[src/rtl/fft_pkg.sv]
// rtl/fft_pkg.sv - shared FFT constants, sequencer state encoding and bit-reverse helper
package fft_pkg;

  localparam int WORDSIZE   = 16;
  localparam int NUMSTAGES  = 5;
  localparam int NUMSAMPLES = 32;

  typedef enum logic [1:0] {
    IDLE  = 2'd0,
    FILL  = 2'd1,
    DRAIN = 2'd2
  } state_t;

  // Reverses the low 'bits' bits of v; bits above are returned as zero.
  function automatic logic [31:0] bitrev(input logic [31:0] v, input int bits);
    logic [31:0] r;
    logic [4:0]  idx;
    r = '0;
    for (int i = 0; i < 32; i++) begin
      if (i < bits) begin
        idx  = 5'(bits - 1 - i);
        r[i] = v[idx];
      end
    end
    return r;
  endfunction

endpackage

[src/rtl/skid_fifo2.sv]
// rtl/skid_fifo2.sv - two-entry FIFO catching registered RAM read data ahead of the output handshake
module skid_fifo2 #(
  parameter int W = 16
) (
  input  logic         clk,
  input  logic         rst,
  input  logic         push,
  input  logic [W-1:0] push_data,
  input  logic         pop,
  output logic [W-1:0] head,
  output logic [1:0]   count
);

  logic [W-1:0] mem [2];
  logic         wptr;
  logic         rptr;

  always_ff @(posedge clk) begin
    if (rst) begin
      mem[0] <= '0;
      mem[1] <= '0;
      wptr   <= 1'b0;
      rptr   <= 1'b0;
      count  <= 2'd0;
    end else begin
      if (push) begin
        mem[wptr] <= push_data;
        wptr      <= ~wptr;
      end
      if (pop) begin
        rptr <= ~rptr;
      end
      case ({push, pop})
        2'b10:   count <= count + 2'd1;
        2'b01:   count <= count - 2'd1;
        default: count <= count;
      endcase
    end
  end

  assign head = mem[rptr];

endmodule

[src/rtl/fft_ram_sched.sv]
// rtl/fft_ram_sched.sv - fills the stage sample RAM with one frame, then drains it in bit-reversed or linear order
module fft_ram_sched #(
  parameter int WORDSIZE = fft_pkg::WORDSIZE,
  parameter int ADDRSIZE = fft_pkg::NUMSTAGES,
  parameter int NUMADDR  = fft_pkg::NUMSAMPLES / 4,
  parameter int BITREV   = 1
) (
  input  logic                clk,
  input  logic                rst,
  input  logic                in_valid,
  output logic                in_ready,
  input  logic [WORDSIZE-1:0] in_data,
  output logic                out_valid,
  input  logic                out_ready,
  output logic [WORDSIZE-1:0] out_data,
  output logic [ADDRSIZE-1:0] ram_read_addr,
  output logic [ADDRSIZE-1:0] ram_write_addr,
  output logic                ram_rd_en,
  output logic                ram_wr_en,
  output logic                ram_cs,
  output logic [WORDSIZE-1:0] ram_data_in,
  input  logic [WORDSIZE-1:0] ram_data_out,
  output logic                busy,
  output logic                frame_done
);

  import fft_pkg::*;

  localparam int LOGN = $clog2(NUMADDR);
  localparam int CW   = LOGN + 1;

  state_t        state;
  state_t        state_nxt;
  logic [CW-1:0] wcnt;
  logic [CW-1:0] rcnt;
  logic          in_flight;
  logic [1:0]    skid_count;
  logic          hs;
  logic          pop;
  logic          issue;
  logic          last_pop;
  logic [2:0]    occ_after;
  logic [LOGN-1:0] rd_idx;

  assign in_ready  = !rst && (state == IDLE || state == FILL);
  assign hs        = in_valid && in_ready;
  assign out_valid = (skid_count != 2'd0);
  assign pop       = out_valid && out_ready;

  // Slots held or in flight after this cycle's pop; a new read may only claim a free one.
  assign occ_after = 3'(skid_count) + 3'(in_flight) - 3'(pop);
  assign issue     = (state == DRAIN) && (rcnt < CW'(NUMADDR)) && (occ_after < 3'd2);
  assign last_pop  = pop && (state == DRAIN) && (rcnt == CW'(NUMADDR)) &&
                     !in_flight && (skid_count == 2'd1);

  assign rd_idx = rcnt[LOGN-1:0];

  always_comb begin
    ram_read_addr = '0;
    if (BITREV != 0) begin
      ram_read_addr = ADDRSIZE'(bitrev(32'(rd_idx), LOGN));
    end else begin
      ram_read_addr = ADDRSIZE'(rd_idx);
    end
  end

  assign ram_write_addr = ADDRSIZE'(wcnt[LOGN-1:0]);
  assign ram_data_in    = in_data;
  assign ram_wr_en      = hs;
  assign ram_rd_en      = issue;
  assign ram_cs         = hs || issue;
  assign busy           = (state == FILL) || (state == DRAIN);
  assign frame_done     = last_pop;

  always_comb begin
    state_nxt = state;
    case (state)
      IDLE:    if (hs) state_nxt = FILL;
      FILL:    if (hs && wcnt == CW'(NUMADDR - 1)) state_nxt = DRAIN;
      DRAIN:   if (last_pop) state_nxt = IDLE;
      default: state_nxt = IDLE;
    endcase
  end

  always_ff @(posedge clk) begin
    if (rst) begin
      state     <= IDLE;
      wcnt      <= '0;
      rcnt      <= '0;
      in_flight <= 1'b0;
    end else begin
      state     <= state_nxt;
      in_flight <= issue;
      if (hs) begin
        if (wcnt == CW'(NUMADDR - 1)) wcnt <= '0;
        else                          wcnt <= wcnt + 1'b1;
      end
      if (last_pop)   rcnt <= '0;
      else if (issue) rcnt <= rcnt + 1'b1;
    end
  end

  skid_fifo2 #(
    .W (WORDSIZE)
  ) u_skid (
    .clk       (clk),
    .rst       (rst),
    .push      (in_flight),
    .push_data (ram_data_out),
    .pop       (pop),
    .head      (out_data),
    .count     (skid_count)
  );

endmodule

[config.mk]
export PLATFORM = asap7
export DESIGN_NAME = fft_ram_sched
export DESIGN_NICKNAME = d
export VERILOG_FILES = /design/src/rtl/fft_pkg.sv /design/src/rtl/skid_fifo2.sv /design/src/rtl/fft_ram_sched.sv
export SDC_FILE = /design/constraint.sdc
export NUM_CORES = 1
export LEC_CHECK = 0
export BUFFER_PORTS_ARGS = -buffer_cell BUFx4_ASAP7_75t_R
export CORE_ASPECT_RATIO = 1.5
export CORE_MARGIN = 1.2
export CORE_UTILIZATION = 50
export CORNER = BC
export DETAILED_ROUTE_END_ITERATION = 16
export PLACE_DENSITY = 0.79
export SLEW_MARGIN = 20
export SYNTH_ARGS = -nofsm -noshare
export SYNTH_HDL_FRONTEND = slang
export SYNTH_SLANG_ARGS = --single-unit
[constraint.sdc]
# times in ps, capacitances in fF
create_clock -name clk -period 229 [get_ports clk]
set_input_delay 34.35 -clock clk [delete_from_list [all_inputs] [get_ports clk]]
set_output_delay 34.35 -clock clk [all_outputs]
set_load 5 [all_outputs]
Word-level counts from Yosys, hierarchy flattened. Memory sizes are Yosys's and may differ from the RTL's. A register that Yosys moved wholly into a read port is not among the register bits. Cells that the tools add are included.

Latch bits: 0. Memory bits (writable): 32. ROM bits: 0. Register bits after elaboration: 15. Memories kept: 1.

$lt $le $gt $ge: 2. Reduce and logical (&&, ||, !) cells: 21. Bitwise gates (word level): 2. Mux-type cells: 16. Shift operators: 0. Add/subtract/negate cells: 6. Multipliers: 0. Divide/modulo/power cells: 0. Eq/ne operators: 10.

Memory list: u_skid.mem (words 2, width 16, read ports 1, clocked after memory_dff 1, wr ports 2, RTL line skid_fifo2.sv:14) `logic [W-1:0] mem [2];`.

Operator list (count): 2-to-1 mux 16 bit (1); OR reduction 16 bit (1); logical AND 1 bit (10); 2-to-1 mux 1 bit (9); adder 4 x 1 -> 4 bit (second input constant) (2); equality test 2 x 1 -> 1 bit (second input constant) (3); 2-to-1 mux 2 bit (3); case mux 2 bit (3 select lines) (1); equality test 2 bit (second input constant) (2); equality test 4 x 3 -> 1 bit (second input constant) (1); equality test 4 bit (second input constant) (1); < comparator 4 bit (second input constant) (1); 2-to-1 mux 4 bit (1); != test 2 bit (second input constant) (2); case mux 2 bit (2 select lines) (1); nonzero test 2 bit (2); adder 2 x 1 -> 3 bit (1); logical OR 1 bit (3); < comparator 3 x 2 -> 1 bit (second input constant) (1); AND reduction 3 bit (1); subtractor 3 x 1 -> 3 bit (1); adder 2 x 1 -> 2 bit (second input constant) (1); logical NOT 1 bit (2); logical NOT 2 bit (1); other kinds (4) (5).

Depth between registers and ports, before layout.
Depth after elaboration: 8. Gate-level depth with buffers: 7.

By module. A second synthesis with hierarchy kept.

Cell total of the unflattened synthesis: 280. Area, all modules: 35.109 sq um.

Modules (own cells, without submodules): skid_fifo2 (cells each 184, sequential area each 10.789 sq um, area each 24.917 sq um, times used 1); fft_ram_sched (cells each 96, sequential area each 3.208 sq um, area each 10.191 sq um, times used 1).

Least setup slack after synthesis. No wires, ideal clock.

Path type: register -> output. Start point: register in_flight. End point: output ram_cs. Required time: 194.6 ps. Setup slack: 41.4 ps. Data arrival time: 153.3 ps. Buffers on the path: 3. Stages on the path, launching flop included: 8. Cell sequence: DFFHQNx1 BUFx6f OA21x2 AO21x1 BUFx6f AND4x1 BUFx6f OR2x6.

Longest elaborated chain between the ends: 5.

RTL lines: start, declared (RTL line fft_ram_sched.sv:36) `logic in_flight;`; start signal, assigned (RTL line fft_ram_sched.sv:93) `in_flight <= issue;`; adder 2 x 1 -> 3 bit (RTL line fft_ram_sched.sv:51) `assign occ_after = 3'(skid_count) + 3'(in_flight) - 3'(pop);`; subtractor 3 x 1 -> 3 bit (RTL line fft_ram_sched.sv:51); < comparator 3 x 2 -> 1 bit (RTL line fft_ram_sched.sv:52) `assign issue = (state == DRAIN) && (rcnt < CW'(NUMADDR)) && (occ_after < 3'd2);`; logical AND 1 bit (RTL line fft_ram_sched.sv:52); named net ram_rd_en (RTL line fft_ram_sched.sv:18) `output logic ram_rd_en,`; logical OR 1 bit (RTL line fft_ram_sched.sv:71) `assign ram_cs = hs || issue;`; end, declared (RTL line fft_ram_sched.sv:20) `output logic ram_cs,`.

The timed path passes the listed nets, and every way through them passes these cells.

Worst setup path after layout.
Start point: register u_skid.count[1]. End point: output frame_done.

Longest elaborated chain between the ends: 6.

RTL lines: start, declared (RTL line skid_fifo2.sv:11) `output logic [1:0] count`; start signal, assigned (RTL line skid_fifo2.sv:34) `2'b10: count <= count + 2'd1;`; start signal, assigned (RTL line skid_fifo2.sv:35) `2'b01: count <= count - 2'd1;`; start signal, assigned (RTL line skid_fifo2.sv:36) `default: count <= count;`; nonzero test 2 bit (RTL line fft_ram_sched.sv:47) `assign out_valid = (skid_count != 2'd0);`; logical AND 1 bit (RTL line fft_ram_sched.sv:48) `assign pop = out_valid && out_ready;`; logical AND 1 bit (3 in a row) (RTL line fft_ram_sched.sv:53) `assign last_pop = pop && (state == DRAIN) && (rcnt == CW'(NUMADDR)) &&`; logical AND 1 bit (*) (RTL line fft_ram_sched.sv:54) `!in_flight && (skid_count == 2'd1);`; end, declared (RTL line fft_ram_sched.sv:24) `output logic frame_done`.

Mark *: on every way between the ends. The rest lies on a longest branch, timed or not.

==> qor.yml <==
cts_tree: "built"
clk_pin_slew_worst_paths_ps: 31
cts.root.buffer_cell: "BUFx2"
wirelength_microns: 562
io_buffers: 48
setup_ws_ps: 9.44
viasPerCell: 6.00
slew_headroom: 0.770
multiInputGateArea_sq_um: 13.7
stdcell_count: 355
grt_overflow: 0
endpoint_kind: "output pin"
die_h_microns: 12.4
route.detailed.drc: 0
io_pins: 85
drt_iter0_markers: 17
numCtsBuffers: 5
avgSynthCellArea_sq_um: 0.128
tightest_slew_ps: 73.5
fin_crit_ps: 220
setup_tns_ps: 0
antenna_left: 0
syn-instance-count: 260
grt_pass1_vias: 2007
grt_pass1_wl_microns: 903
critPathMaxFanout: 4
hold_viol_final: 0
worstSetupPathType: "reg2out"
num_rows: 36
dp_slack_ps: 34.9
die_w_microns: 9.06
h-tree-depth: 2
crit_chain: "BUFx3 > AND4x1 > AND5x2 > BUFx4f"
syn_to_final_growth_pct: 15.4
seq_area_sq_um: 14.0
hold_class: "in2reg"
cts_hold_buffers: 0
worstPathRequired_ps: 195
setup_violations: 0
gp_congestion: 0.521
yosysWarnings: 1
rsz0062_at_grt: "false"
grt_max_degree: 33
vias: 2131
fin_crit_sh: 0.959
fillCellCount: 334
core_area_sq_um: 64.0
max_cap_violations: 0
crit_path_top_delay_cell: "DFFHQNx2"
cp.arrival_ps: 185
irDropWorstVdd_mv: 3.07
dp_hpwl_microns: 411
power-per-cell-area_nw_per_um2: 13500
critical_path.top_delay_family: "simple AND/OR/NAND/NOR gates"
critical_path_buf_inv_count: 2
cts.sinks: 48
reg2reg_slack_ps: 59
max_stage_delay_ps: 47
drive_above_1_share: 0.389
synth_async_sr_flop_share: 0
fmax_mhz: 4550
syn_area_sq_um: 33.2
ys.flop_type: "DFFHQNx1"
start_util: 0.519
final_util: 0.599
post_drt_wl_per_cell_microns: 1.58
finalClockSkew_ps: 3.59
clk_latency_ps: 41
clockBufferDepth: 2
p_leak_nw: 25.0
synth_cell_types: 32
finish.net_count: 319
yosysSeqAreaShare: 0.421
ys_seq_elements: 48
dp.cells: 344
run_status: "complete, no violations"
die_area_sq_um: 112
track_usage: 0.0626
first_pass_iters: 3
antenna_cells: 0
cp-start-kind: "register"
drv_slew: 0
## flip-flops by register name, summed over array words and instances (netlist names), named ones only
signal	flops
u_skid.mem	32
rcnt	4
wcnt	4
state	2
u_skid.count	2
in_flight	1
u_skid.rptr	1
u_skid.wptr	1
## logic make-up (layout without fill, tap and decap cells)
kind of cell	count (synthesis)	after routing	share of synthesized area
buf+inv	89	109	0.165
compound gates	66	66	0.235
xor+xnor	5	5	0.0241
other cells	1	4	0.00132
simple gates	51	51	0.154
flops	48	48	0.421
## timing repair
action	4_1_cts	5_1_grt
pin swaps	0	1
gates resized for setup	1	4
endpoints found under the setup margin	1	2
setup buffers	2	2
## routing by layer
metal / GRT usage / part of all wire / routed length [microns] / vias up
M6: 0.00408 / 0.0018 / 1 / 0
M2: 0.125 / 0.35 / 198 / 1089
M5: 0.0244 / 0.062 / 35 / 12
M4: 0.0309 / 0.11 / 62 / 55
M7: 0 / 0 / 0 / -
M3: 0.125 / 0.47 / 264 / 109
M1: - / - / - / 866
## final cells by class
class / instances / area share
flip-flops and latches: 48 / 0.366
repair buffers: 55 / 0.145
multi-input cells: 122 / 0.358
well taps: 72 / 0.0548
clock buffers: 7 / 0.0175
tie cells: 4 / 0.00456
inverters: 47 / 0.0544
## per-stage QoR
stage	total power, mW	instance area, sq um	hold slack (ps)
2_1_floorplan	0.371	33.4	37.0
3_3_place_gp	0.370	37.2	45.3
3_5_place_dp	0.370	37.2	45.1
4_1_cts	0.521	38.1	5.07
5_1_grt	0.532	38.3	3.85
6_report	0.519	38.3	5.79
## Yosys cell counts (2+ instances only)
library cell / number / area [sq um]
BUFx6f: 4 / 0.583
OA211x2: 2 / 0.233
NAND2x1: 19 / 1.66
AND2x2: 6 / 0.525
XOR2x2: 2 / 0.321
XNOR2x2: 3 / 0.481
BUFx3: 2 / 0.175
AOI21x1: 2 / 0.233
BUFx2: 36 / 2.62
AOI211x1: 2 / 0.350
AO22x1: 32 / 4.20
AND3x1: 8 / 0.700
INVx1: 45 / 1.97
DFFHQNx1: 48 / 14.0
OR5x1: 2 / 0.233
AO21x1: 4 / 0.350
INVx2: 2 / 0.117
NOR2x1: 2 / 0.175
OA21x2: 23 / 2.35
AND4x1: 3 / 0.306
OR3x1: 2 / 0.175
## path summary, 6_finish.rpt
kind / start / end / cells after the start
max: u_skid.count[1] / frame_done / 4
min: rst / state[1] / 2
max reg2reg: in_flight / u_skid.mem[1][10] / 5
min reg2reg: u_skid.mem[1][3] / u_skid.mem[1][3] / 2
## power by group
| group | internal (mW) | switching [mW] | leakage (nW) | total (mW) |
|---|---|---|---|---|
| clock network | 0.0649 | 0.0968 | 0.489 | 0.162 |
| registers | 0.315 | 0.00222 | 8.00 | 0.318 |
| logic | 0.0199 | 0.0196 | 16.5 | 0.0395 |
| total | 0.400 | 0.119 | 25.0 | 0.519 |
## cell usage in the layout, fill, tap and decap left out, drive strengths merged, types with 3 or more instances in the layout
cell,instances
DFFHQN,48
TIELO,4
AO21,5
XNOR2,3
NAND2,19
OR3,3
AND2,7
AND3,8
INV,47
AND4,3
OA21,23
BUF,62
AO22,32
Power figures use the tool's default switching activity.
